**src/rtl/vc_timer_pkg.sv**
```systemverilog
// Shared register map and field positions for the vc_timer I/O peripheral.
// Also used by software-facing collateral, so keep indices in sync with the driver.
package vc_timer_pkg;

    localparam logic [2:0] REG_CTRL    = 3'd0;
    localparam logic [2:0] REG_COUNT   = 3'd1;
    localparam logic [2:0] REG_COMPARE = 3'd2;
    localparam logic [2:0] REG_STATUS  = 3'd3;
    localparam logic [2:0] REG_CAPTURE = 3'd4;

    localparam int CTRL_EN            = 0;
    localparam int CTRL_PERIODIC      = 1;
    localparam int CTRL_IE_MATCH      = 2;
    localparam int CTRL_IE_OVF        = 3;
    localparam int CTRL_IE_CAP        = 4;
    localparam int CTRL_CAP_FALL      = 5;
    localparam int CTRL_PRESCALE_LSB  = 8;

    localparam int ST_MATCH = 0;
    localparam int ST_OVF   = 1;
    localparam int ST_CAP   = 2;

    localparam logic [15:0] COMPARE_RESET = 16'hFFFF;

endpackage

```
**src/rtl/sync_edge.sv**
```systemverilog
// Two-flop synchroniser for an asynchronous pin followed by a one-flop edge
// detector; fall_sel picks which transition produces the single-cycle pulse.
module sync_edge (
    input  logic clk,
    input  logic rst_n,
    input  logic din,
    input  logic fall_sel,
    output logic pulse
);

    logic [2:0] sr;

    always_ff @(posedge clk or negedge rst_n) begin
        if (!rst_n) begin
            sr <= 3'b000;
        end else begin
            sr <= {sr[1:0], din};
        end
    end

    // sr[1] is the synchronised pin, sr[2] its previous value
    assign pulse = fall_sel ? (sr[2] & ~sr[1]) : (sr[1] & ~sr[2]);

endmodule

```
**src/rtl/vc_timer.sv**
```systemverilog
// Programmable timer/counter for I/O slot 3: prescaled up-counter with compare
// match (periodic or one-shot), overflow flag and external input capture.
module vc_timer
    import vc_timer_pkg::*;
#(
    parameter int WIDTH = 16,
    parameter int PBITS = 8
) (
    input  logic             clk,
    input  logic             reset,
    input  logic [3:0]       io_addr,
    input  logic             io_write,
    input  logic             io_read,
    input  logic [WIDTH-1:0] io_wdata,
    output logic [WIDTH-1:0] io_rdata,
    input  logic             capture_in,
    output logic             interrupt
);

    logic [2:0]       reg_sel;
    logic             wr_ctrl;
    logic             wr_count;
    logic             wr_compare;
    logic             wr_status;

    logic             en;
    logic             periodic;
    logic             cap_fall;
    logic [2:0]       ie;
    logic [PBITS-1:0] prescale;
    logic [PBITS-1:0] pcnt;

    logic [WIDTH-1:0] count;
    logic [WIDTH-1:0] compare;
    logic [WIDTH-1:0] capture;
    logic [2:0]       status;

    logic             tick;
    logic             hit_match;
    logic             hit_ovf;
    logic             cap_evt;
    logic [2:0]       st_set;
    logic [2:0]       st_clr;
    logic             en_rise;
    logic             unused_inputs;

    assign reg_sel    = io_addr[2:0];
    assign wr_ctrl    = io_write && (reg_sel == REG_CTRL);
    assign wr_count   = io_write && (reg_sel == REG_COUNT);
    assign wr_compare = io_write && (reg_sel == REG_COMPARE);
    assign wr_status  = io_write && (reg_sel == REG_STATUS);

    // Reads have no side effects and only addr[2:0] is decoded
    assign unused_inputs = ^{io_read, io_addr[3]};

    assign tick      = en && (pcnt == prescale);
    assign hit_match = tick && (count == compare);
    assign hit_ovf   = tick && !hit_match && (count == '1);
    assign en_rise   = wr_ctrl && io_wdata[CTRL_EN] && !en;

    assign st_set = {cap_evt, hit_ovf, hit_match};
    assign st_clr = wr_status ? io_wdata[2:0] : 3'b000;

    sync_edge u_cap_sync (
        .clk      (clk),
        .rst_n    (reset),
        .din      (capture_in),
        .fall_sel (cap_fall),
        .pulse    (cap_evt)
    );

    // A CTRL write overrides the one-shot auto-disable landing on the same edge
    always_ff @(posedge clk or negedge reset) begin
        if (!reset) begin
            en       <= 1'b0;
            periodic <= 1'b0;
            ie       <= 3'b000;
            cap_fall <= 1'b0;
            prescale <= '0;
        end else if (wr_ctrl) begin
            en       <= io_wdata[CTRL_EN];
            periodic <= io_wdata[CTRL_PERIODIC];
            ie       <= io_wdata[CTRL_IE_CAP:CTRL_IE_MATCH];
            cap_fall <= io_wdata[CTRL_CAP_FALL];
            prescale <= io_wdata[CTRL_PRESCALE_LSB +: PBITS];
        end else if (hit_match && !periodic) begin
            en <= 1'b0;
        end
    end

    always_ff @(posedge clk or negedge reset) begin
        if (!reset) begin
            pcnt <= '0;
        end else if (en_rise || tick) begin
            pcnt <= '0;
        end else if (en) begin
            pcnt <= pcnt + 1'b1;
        end
    end

    always_ff @(posedge clk or negedge reset) begin
        if (!reset) begin
            count <= '0;
        end else if (wr_count) begin
            count <= io_wdata;
        end else if (tick) begin
            if (hit_match || hit_ovf) begin
                count <= '0;
            end else begin
                count <= count + 1'b1;
            end
        end
    end

    always_ff @(posedge clk or negedge reset) begin
        if (!reset) begin
            compare <= WIDTH'(COMPARE_RESET);
        end else if (wr_compare) begin
            compare <= io_wdata;
        end
    end

    // Hardware set dominates a same-cycle write-1-to-clear
    always_ff @(posedge clk or negedge reset) begin
        if (!reset) begin
            status    <= 3'b000;
            capture   <= '0;
            interrupt <= 1'b0;
        end else begin
            status    <= (status & ~st_clr) | st_set;
            interrupt <= |(status & ie);
            if (cap_evt) begin
                capture <= count;
            end
        end
    end

    always_comb begin
        io_rdata = '0;
        case (reg_sel)
            REG_CTRL: begin
                io_rdata[CTRL_EN]                     = en;
                io_rdata[CTRL_PERIODIC]               = periodic;
                io_rdata[CTRL_IE_CAP:CTRL_IE_MATCH]   = ie;
                io_rdata[CTRL_CAP_FALL]               = cap_fall;
                io_rdata[CTRL_PRESCALE_LSB +: PBITS]  = prescale;
            end
            REG_COUNT:   io_rdata = count;
            REG_COMPARE: io_rdata = compare;
            REG_STATUS:  io_rdata[2:0] = status;
            REG_CAPTURE: io_rdata = capture;
            default:     io_rdata = '0;
        endcase
    end

endmodule

```
**config.mk**
```make
export PLATFORM = asap7
export DESIGN_NAME = vc_timer
export DESIGN_NICKNAME = d
export VERILOG_FILES = /design/src/rtl/vc_timer_pkg.sv /design/src/rtl/sync_edge.sv /design/src/rtl/vc_timer.sv
export SDC_FILE = /design/constraint.sdc
export NUM_CORES = 1
export LEC_CHECK = 0
export BUFFER_PORTS_ARGS = -buffer_cell BUFx2_ASAP7_75t_R
export CORE_ASPECT_RATIO = 0.75
export CORE_MARGIN = 1
export CORE_UTILIZATION = 35
export CORNER = WC
export DETAILED_ROUTE_END_ITERATION = 8
export PLACE_DENSITY = 0.51
export SLEW_MARGIN = 30
export SYNTH_ARGS = -nofsm -noshare
export SYNTH_HDL_FRONTEND = slang
export SYNTH_HIERARCHICAL = 1
export SYNTH_MINIMUM_KEEP_SIZE = 0
export SYNTH_SLANG_ARGS = --single-unit
```
**constraint.sdc**
```tcl
# times in ps, capacitances in fF
create_clock -name clk -period 880 [get_ports clk]
set_input_delay 176 -clock clk [delete_from_list [all_inputs] [get_ports clk]]
set_output_delay 176 -clock clk [all_outputs]
set_load 3 [all_outputs]
```
==> flow_summary.toml, run 1 <==
[worst_setup_path]
critical_path_cell_by_cell = "BUFx2 > NOR2x1 > NAND2x1 > OAI22x1 > AO221x1 > BUFx2"
worstPathMaxFanout = 13
critical_path_class = "input pin to primary output"
capture_point_of_the_worst_path = "io_rdata[14]"
critPathTopFamily = "simple AND/OR/NAND/NOR gates"
cp-end-kind = "primary output"
critical_path.max_stage_delay_ps = 120
critical_path_cell_count = 6
critical_path.reg2reg.startpoint = "pcnt[1]"
critPathSlowestCell = "NAND2x1_ASAP7_75t_R"
worst_setup_path_start_kind = "input pin"
startpoint = "io_addr[0]"
cp_data_arrival_time_ps = 571
cp_num_buf_inv = 2
reg2reg_depth = 5
worst-r2r-setup-slack_ps = 324
crit_path_frequent_cell = "BUFx2_ASAP7_75t_R"
critical_path.reg2reg.endpoint = "count[3]"
critical_path_required_ps = 704

[grt]
grt_pass1_vias = 4354
grt_max_degree = 50
grt_usage_pct = 8.33
grt_first_pass_wirelength_um = 2560
grt_remaining_overflow = 0

[sta]
fin_worst_skew_ps = 7.90
finalWorstSetupSlack_ps = 133
hold-worst-slack_ps = 68.3
fmax_mhz = 1340
setup_repair_after_global_routing_missed_its_margin = "no"
finalHoldViolCount = 0
slew_violations = 0
finalWorstPathRequiredPeriod_ps = 747
timing_worst_slew_pin_value_ps = 209
min_period_over_period_pct = 84.9
setup-violations-final = 0
fin_setup_tns_ps = 0
slew_headroom_pct = 34.8

[layout]
num-nets-final = 622
final_cell_count_no_fill = 690
area.growth.synth_to_final_pct = 14.9
antenna_cells_inserted = 0
post_route_cells_drive_above_1_share_pct = 26.7
post_route_cell_area_um2 = 77.7
final_util_pct = 40.9

[die]
die_area_um2 = 253
die_h_um = 14.0
floorplan.rows = 44
boundaryPins = 42
core_area_um2 = 190
initial_utilization_pct = 35.6
chipWidth_um = 18.1

[drt]
final_antenna_net_count = 0
detail_route.vias_per_cell = 7.29
routed_wirelength_um = 1700
routed-via-count = 5031
avgRoutedWirePerCell_um = 2.47
first_iter_violations = 150
drt_pass1_iterations = 4
drc = 0

[clock_network]
cts.clk_slew.worst_paths_ps = 39
postCtsSetupBuffers = 0
insertion_delay_ps = 97
cts-htree-levels = 3
cts_resized = 0
cts_made_buffers = 9
clkSinkCount = 77
clock_tree_from_tritoncts = "built"
cts.hold.buffers_added = 0
ctsLongestPathBuffers = 2
clockRootBuffer = "BUFx4_ASAP7_75t_R"

[power_and_ir_drop]
switching_power_mw = 0.107
ir_worst_vdd_v = 0.00125
power.density_nw_per_um2 = 3870
p_total_mw = 0.301
p_leak_nw = 704
seq_power_share_pct = 45.1
p_comb_share_pct = 37.9
clock_power_share_pct = 17.0
power.switching_fraction_pct = 35.6
cellInternalPower_mw = 0.193

[synthesis]
netlist_top_cells_count = "DFFASRHQNx1_ASAP7_75t_R (77), INVx1_ASAP7_75t_R (64), AO21x1_ASAP7_75t_R (45)"
synthesis.instances = 485
synthDistinctLibCells = 32
synth_async_sr_flop_share_pct = 100
ys.warnings.count = 33
synth-xor-area-share_pct = 7.11
synth_top_area_share_pct = 43.1
combinational_family_with_the_most_area_after_synthesis = "compound AO/OA/AOI/OAI gates"
ys_top_cells_by_area = "DFFASRHQNx1_ASAP7_75t_R (43%), AO21x1_ASAP7_75t_R (5.8%), XOR2x2_ASAP7_75t_R (5.0%)"
post-synth-top-area-cell = "DFFASRHQNx1_ASAP7_75t_R"
post_synth_instance_area_um2 = 67.7
most_common_flop_cell_mapped_by_yosys = "DFFASRHQNx1_ASAP7_75t_R"
synth-adder-area-share_pct = 0
yosys_register_bits = 77
synth.most_common_cell = "DFFASRHQNx1_ASAP7_75t_R"
yosysSeqAreaShare_pct = 43.1
synth-simple-area-share_pct = 20.2
synth_compound_gate_area_share_pct = 21.9
avg_synthesized_cell_area_um2 = 0.139

[placement]
placement.setup.worst_slack_ps = 146
number_of_buffers_added_on_ports = 39
gp_congestion = 0.562
dpl.cell_count = 670
place.detailed.hpwl_um = 1250
postPlaceCellArea_um2 = 75.3

[status]
outcome = "completed"

[worst_hold_path]
min-delay-path-class = "flip-flop to flip-flop"

[run]
drv.max_cap_violation_count = 0
final cells by class:
cell class	instances	area [um2]
Multi-Input combinational cell	313	33.3
Tap cell	88	2.57
Timing Repair Buffer	55	4.90
Sequential cell	77	29.2
Inverter	64	2.80
Tie cell	77	3.37
Fill cell	968	112
Clock buffer	11	1.20
Clock inverter	5	0.408
power groups by stage:
stage / registers (mW) / clock network [mW] / logic, mW
6_report: 0.136 / 0.0513 / 0.114
5_1_grt: 0.138 / 0.0550 / 0.120
4_1_cts: 0.136 / 0.0521 / 0.113
3_5_place_dp: 0.138 / 0 / 0.113
3_3_place_gp: 0.137 / 0 / 0.112
2_1_floorplan: 0.127 / 0 / 0.105
flip-flops by register name, summed over array words and instances, names as in the netlist:
name,cells
pcnt,8
u_cap_sync/sr,3
cap_fall,1
count,16
periodic,1
capture,16
en,1
compare,16
ie,3
prescale,8
status,3
interrupt,1
kinds of logic (layout without fill, tap and decap cells):
family / Yosys count / in the layout
other: 2 / 77
AO/OA/AOI/OAI: 132 / 132
flip-flops: 77 / 77
XOR/XNOR: 30 / 30
buffers and inverters: 93 / 135
AND/OR/NAND/NOR: 151 / 151
worst min-delay path by stage:
stage               slack, ps              from               end  cells past startpoint
CTS                        69  u_cap_sync/sr[0]  u_cap_sync/sr[1]                      1
finish                     68  u_cap_sync/sr[0]  u_cap_sync/sr[1]                      1
global placement           68  u_cap_sync/sr[0]  u_cap_sync/sr[1]                      1
detailed placement         70  u_cap_sync/sr[0]  u_cap_sync/sr[1]                      1
floorplan                  67  u_cap_sync/sr[0]  u_cap_sync/sr[1]                      1
global route               64        capture_in  u_cap_sync/sr[0]                      1
cells in the final DEF, fill, tap and decap left out, drive strengths merged:
| cell | n |
|---|---|
| DFFASRHQN | 77 |
| TIEHI | 77 |
| INV | 69 |
| BUF | 66 |
| AO21 | 46 |
| NAND2 | 32 |
| NOR2 | 31 |
| AND3 | 28 |
| OA21 | 26 |
| AO221 | 22 |
| XOR2 | 21 |
| AND2 | 20 |
| AO32 | 14 |
| OR3 | 13 |
| OAI22 | 11 |
| OR4 | 9 |
| XNOR2 | 9 |
| OR2 | 7 |
| AND4 | 4 |
| OA211 | 4 |
| OR5 | 3 |
| OAI21 | 3 |
| AOI22 | 2 |
| AND5 | 2 |
| NOR3 | 2 |
| AOI21 | 1 |
| OA22 | 1 |
| OA222 | 1 |
| AO22 | 1 |
layer usage:
layer	wire length, um	global-route usage [%]	part of all wire [%]
M7	0	0	0
M6	0	0	0
M5	19	1.30	1.1
M4	141	2.76	8.3
M3	758	14.6	45
M2	783	22.2	46
worst register-to-register path, stage by stage, from the launching register on:
cell and delay [ps]:
DFFASRHQNx1_ASAP7_75t_R 129, XNOR2x2_ASAP7_75t_R 58, AND3x1_ASAP7_75t_R 38, AND4x1_ASAP7_75t_R 97, AND4x1_ASAP7_75t_R 133, AO221x1_ASAP7_75t_R 72
(Power assumes the default switching activity.)
==> run 2: changes to the inputs <==
--- a/config.mk
+++ b/config.mk
@@ -5,6 +5,7 @@
 export SDC_FILE = /design/constraint.sdc
 export NUM_CORES = 1
 export LEC_CHECK = 0
+export ABC_AREA = 1
 export BUFFER_PORTS_ARGS = -buffer_cell BUFx2_ASAP7_75t_R
 export CORE_ASPECT_RATIO = 0.75
 export CORE_MARGIN = 1
==> constraint.sdc (replaced) <==
# times in ps, capacitances in fF
create_clock -name clk -period 750 [get_ports clk]
set_input_delay 150 -clock clk [delete_from_list [all_inputs] [get_ports clk]]
set_output_delay 150 -clock clk [all_outputs]
set_load 3 [all_outputs]
==> flow_summary.toml, run 2 <==
[drt]
drc = 0
first_iter_violations = 113
detail_route.vias_per_cell = 7.13
routed_wirelength_um = 1610
routed-via-count = 4968
drt_pass1_iterations = 4
final_antenna_net_count = 0
avgRoutedWirePerCell_um = 2.31

[power_and_ir_drop]
power.density_nw_per_um2 = 4840
p_leak_nw = 712
ir_worst_vdd_v = 0.00165

[sta]
fmax_mhz = 1590
hold-worst-slack_ps = 50.7
finalWorstPathRequiredPeriod_ps = 628
fin_setup_tns_ps = 0
setup-violations-final = 0
fin_worst_skew_ps = 7.02
finalHoldViolCount = 0
setup_repair_after_global_routing_missed_its_margin = "no"
timing_worst_slew_pin_value_ps = 209
slew_headroom_pct = 34.6
min_period_over_period_pct = 83.8
slew_violations = 0

[status]
outcome = "completed"

[run]
drv.max_cap_violation_count = 0

[die]
initial_utilization_pct = 36.0
die_area_um2 = 259
core_area_um2 = 192
floorplan.rows = 44
die_h_um = 14.2
chipWidth_um = 18.2
boundaryPins = 42

[synthesis]
post-synth-top-area-cell = "DFFASRHQNx1_ASAP7_75t_R"
most_common_flop_cell_mapped_by_yosys = "DFFASRHQNx1_ASAP7_75t_R"
yosysSeqAreaShare_pct = 42.1
synth_async_sr_flop_share_pct = 100
yosys_register_bits = 77
synthDistinctLibCells = 38
synth_top_area_share_pct = 42.1
ys_top_cells_by_area = "DFFASRHQNx1_ASAP7_75t_R (42%), AO21x1_ASAP7_75t_R (6.4%), INVx1_ASAP7_75t_R (5.1%)"
ys.warnings.count = 33
post_synth_instance_area_um2 = 69.3
netlist_top_cells_count = "INVx1_ASAP7_75t_R (81), DFFASRHQNx1_ASAP7_75t_R (77), AO21x1_ASAP7_75t_R (51)"
avg_synthesized_cell_area_um2 = 0.142
synth.most_common_cell = "INVx1_ASAP7_75t_R"
synthesis.instances = 489

[grt]
grt_max_degree = 53
grt_first_pass_wirelength_um = 2480
grt_pass1_vias = 4488
grt_usage_pct = 7.78
grt_remaining_overflow = 0

[clock_network]
ctsLongestPathBuffers = 2
clockRootBuffer = "BUFx4_ASAP7_75t_R"
cts_made_buffers = 9
cts_resized = 0
insertion_delay_ps = 95
clkSinkCount = 77
cts-htree-levels = 3
postCtsSetupBuffers = 0
clock_tree_from_tritoncts = "built"
cts.hold.buffers_added = 0
cts.clk_slew.worst_paths_ps = 38

[worst_setup_path]
critical_path_required_ps = 600
worst_setup_path_start_kind = "input pin"
cp-end-kind = "primary output"
cp_data_arrival_time_ps = 478
critical_path_class = "input pin to primary output"
worstPathMaxFanout = 9
worst-r2r-setup-slack_ps = 253

[placement]
gp_congestion = 0.533
number_of_buffers_added_on_ports = 39
place.detailed.hpwl_um = 1160

[layout]
antenna_cells_inserted = 0
area.growth.synth_to_final_pct = 14.7
reg.largest.list = "capture (16), compare (16), count (16)"
final.fill_count = 1009
mostFrequentLayoutCell = "INVx1_ASAP7_75t_R"
post_route_cells_drive_above_1_share_pct = 20.7
mostFrequentLayoutCells = "INVx1_ASAP7_75t_R (81), DFFASRHQNx1_ASAP7_75t_R (77), TIEHIx1_ASAP7_75t_R (77)"
num-nets-final = 630

[worst_hold_path]
min-delay-path-class = "input pin to flip-flop"
==> run 2: changes by cell type after synthesis, moves of 8 or more <==
cell | previous run | this run
AOI21x1_ASAP7_75t_R | 1 | 10
XOR2x2_ASAP7_75t_R | 21 | 13
AND2x2_ASAP7_75t_R | 20 | 3
INVx1_ASAP7_75t_R | 64 | 81
OAI21x1_ASAP7_75t_R | 3 | 21
OAI22x1_ASAP7_75t_R | 11 | 3
AND3x1_ASAP7_75t_R | 28 | 38
OA21x2_ASAP7_75t_R | 26 | 4
AO221x1_ASAP7_75t_R | 22 | 13
OR3x1_ASAP7_75t_R | 13 | 3
NOR2x1_ASAP7_75t_R | 31 | 40
NAND2x1_ASAP7_75t_R | 32 | 22
AOI22x1_ASAP7_75t_R | 2 | 15
==> run 2: final timing paths <==
| path | startpoint | end | cells after the start |
|---|---|---|---|
| max reg2reg | pcnt[3] | count[3] | 7 |
| max in group asynchronous | reset | compare[1] | 3 |
| min | capture_in | u_cap_sync/sr[0] | 1 |
| min reg2reg | u_cap_sync/sr[0] | u_cap_sync/sr[1] | 1 |
| min in group asynchronous | reset | capture[10] | 1 |
| max | io_addr[0] | io_rdata[9] | 8 |
==> run 2: metrics by stage <==
stage	util [%]	area (um2)	worst slack, ps	power (mW)	instances
after CTS	41.0	78.9	122	0.386	695
after detailed placement	40.2	77.3	122	0.326	680
after global placement	39.8	76.6	123	0.324	675
final	41.3	79.5	122	0.384	697
after global routing	41.3	79.5	111	0.401	697
after floorplan	-	72.6	201	0.300	564
==> run 2: power breakdown <==
part / internal, mW / switching (mW)
Combinational: 0.0810 / 0.0890
Clock: 0.0264 / 0.0340
Sequential: 0.122 / 0.0308
Total: 0.230 / 0.154
==> run 2: per-layer routing <==
| metal | up-vias | wire [um] | track usage, % |
|---|---|---|---|
| M6 | 0 | 0 | 0 |
| M1 | 1773 | - | - |
| M7 | - | 0 | 0 |
| M4 | 23 | 140 | 2.28 |
| M3 | 272 | 740 | 14.7 |
| M2 | 2900 | 706 | 19.4 |
| M5 | 0 | 25 | 1.51 |
==> run 2: kinds of logic after synthesis <==
| logic type | count (synthesis) | synth area share, % |
|---|---|---|
| buffers and inverters | 109 | 8.48 |
| other | 2 | 0.126 |
| AND/OR/NAND/NOR | 131 | 19.0 |
| AO/OA/AOI/OAI | 135 | 22.0 |
| XOR/XNOR | 35 | 8.25 |
| flip-flops | 77 | 42.1 |
==> run 2: final cells by class <==
cell class	count	area (um2)	share of cell area (%)
timing repair buffer	54	4.81	6.06
clock inverter	3	0.248	0.312
inverter	85	3.81	4.79
tie	77	3.37	4.24
sequential	77	29.2	36.7
multi-input combinational	301	34.1	43.0
tap	88	2.57	3.23
clock buffer	12	1.34	1.69
==> run 2: worst max-delay path, cell delays in order <==
cell	delay, ps
BUFx2_ASAP7_75t_R	24
INVx1_ASAP7_75t_R	26
NOR2x1_ASAP7_75t_R	46
BUFx6f_ASAP7_75t_R	45
BUFx4f_ASAP7_75t_R	37
AO32x1_ASAP7_75t_R	50
AO221x1_ASAP7_75t_R	54
BUFx2_ASAP7_75t_R	42
==> run 3: changes to the inputs <==
==> constraint.sdc (replaced) <==
# times in ps, capacitances in fF
create_clock -name clk -period 640 [get_ports clk]
set_input_delay 128 -clock clk [delete_from_list [all_inputs] [get_ports clk]]
set_output_delay 128 -clock clk [all_outputs]
set_load 3 [all_outputs]
==> flow_summary.toml, run 3 (synthesized netlist as in run 2, its figures left out) <==
[drt]
drc = 0
detail_route.vias_per_cell = 7.05
routed-via-count = 4907
first_iter_violations = 131
final_antenna_net_count = 0
drt_pass1_iterations = 4
routed_wirelength_um = 1620
avgRoutedWirePerCell_um = 2.32

[worst_setup_path]
critical_path_required_ps = 512
critical_path_class = "input pin to primary output"
worstPathMaxFanout = 17
cp-end-kind = "primary output"
worst_setup_path_start_kind = "input pin"
cp_data_arrival_time_ps = 459

[clock_network]
cts_made_buffers = 9
cts-htree-levels = 3
cts.clk_slew.worst_paths_ps = 34
cts.hold.buffers_added = 0
clock_tree_from_tritoncts = "built"
insertion_delay_ps = 94
postCtsSetupBuffers = 0
clockRootBuffer = "BUFx4_ASAP7_75t_R"
cts_resized = 0
ctsLongestPathBuffers = 2
clkSinkCount = 77

[run]
drv.max_cap_violation_count = 0

[layout]
num-nets-final = 630
area.growth.synth_to_final_pct = 14.5
mostFrequentLayoutCell = "INVx1_ASAP7_75t_R"
post_route_cells_drive_above_1_share_pct = 20.6
multi_input_comb_area_um2 = 34.1
mostFrequentLayoutCells = "INVx1_ASAP7_75t_R (81), DFFASRHQNx1_ASAP7_75t_R (77), TIEHIx1_ASAP7_75t_R (77)"
antenna_cells_inserted = 0
reg.largest.list = "capture (16), compare (16), count (16)"
ff_latch_area_um2 = 29.2
final.fill_count = 1016

[power_and_ir_drop]
ir_worst_vdd_v = 0.00248
power.density_nw_per_um2 = 5770
p_leak_nw = 707

[sta]
finalHoldViolCount = 0
slew_headroom_pct = 34.4
hold-worst-slack_ps = 32.3
setup-violations-final = 0
fmax_mhz = 1700
fin_setup_tns_ps = 0
timing_worst_slew_pin_value_ps = 210
min_period_over_period_pct = 91.7
setup_repair_after_global_routing_missed_its_margin = "no"
fin_worst_skew_ps = 7.27
slew_violations = 0
finalWorstPathRequiredPeriod_ps = 587

[grt]
grt_pass1_vias = 4498
grt_usage_pct = 7.74
grt_first_pass_wirelength_um = 2480
grt_max_degree = 52
grt_remaining_overflow = 0

[worst_hold_path]
min-delay-path-class = "input pin to flip-flop"

[die]
core_area_um2 = 192
initial_utilization_pct = 36.0
floorplan.rows = 44
chipWidth_um = 18.2
die_h_um = 14.2
boundaryPins = 42
die_area_um2 = 259

[placement]
gp_congestion = 0.558
place.detailed.hpwl_um = 1170
number_of_buffers_added_on_ports = 39

[status]
outcome = "completed"
==> run 3: power breakdown <==
group	leakage [nW]	switching [mW]	internal, mW
logic	503	0.105	0.0944
registers	172	0.0363	0.144
clock network	32.3	0.0364	0.0412
total	707	0.178	0.279
==> run 3: final timing paths <==
check	from	end	cells after the start	slack [ps]
worst max-delay path	io_addr[0]	io_rdata[1]	7	53
worst min-delay path	capture_in	u_cap_sync/sr[0]	1	32
worst max register to register	pcnt[5]	count[9]	8	153
worst min register to register	u_cap_sync/sr[0]	u_cap_sync/sr[1]	1	69
max in group asynchronous	reset	prescale[0]	3	441
min in group asynchronous	reset	count[10]	1	41
==> run 3: worst max-delay path, cell delays in order <==
cell and delay, ps:
BUFx2_ASAP7_75t_R 24, INVx1_ASAP7_75t_R 26, NOR2x1_ASAP7_75t_R 87, BUFx3_ASAP7_75t_R 65, AND3x1_ASAP7_75t_R 27, OR4x1_ASAP7_75t_R 60, BUFx2_ASAP7_75t_R 40
==> run 3: stage by stage <==
step	utilization (%)	area (um2)	total power, mW	cells	setup WS, ps
6_report	41.2	79.3	0.458	696	53.0
3_3_place_gp	40.0	77.0	0.380	680	57.8
2_1_floorplan	-	72.6	0.351	564	135
5_1_grt	41.2	79.3	0.477	696	43.6
3_5_place_dp	40.0	77.0	0.382	680	55.1
4_1_cts	40.9	78.8	0.460	694	56.3
==> run 3: cell type report <==
type | instances | share of cell area, %
clock buffer | 14 | 2.30
sequential | 77 | 36.8
inverter | 85 | 4.80
timing repair buffer | 54 | 5.61
tie | 77 | 4.25
multi-input combinational | 301 | 43.0
tap | 88 | 3.23
==> run 3: layer usage <==
| layer | track usage (%) | wire, um | vias up |
|---|---|---|---|
| M2 | 18.8 | 689 | 2846 |
| M3 | 15.2 | 779 | 265 |
| M6 | 0 | 0 | 0 |
| M4 | 2.21 | 121 | 25 |
| M7 | 0 | 0 | - |
| M5 | 1.41 | 25 | 0 |
| M1 | - | - | 1771 |
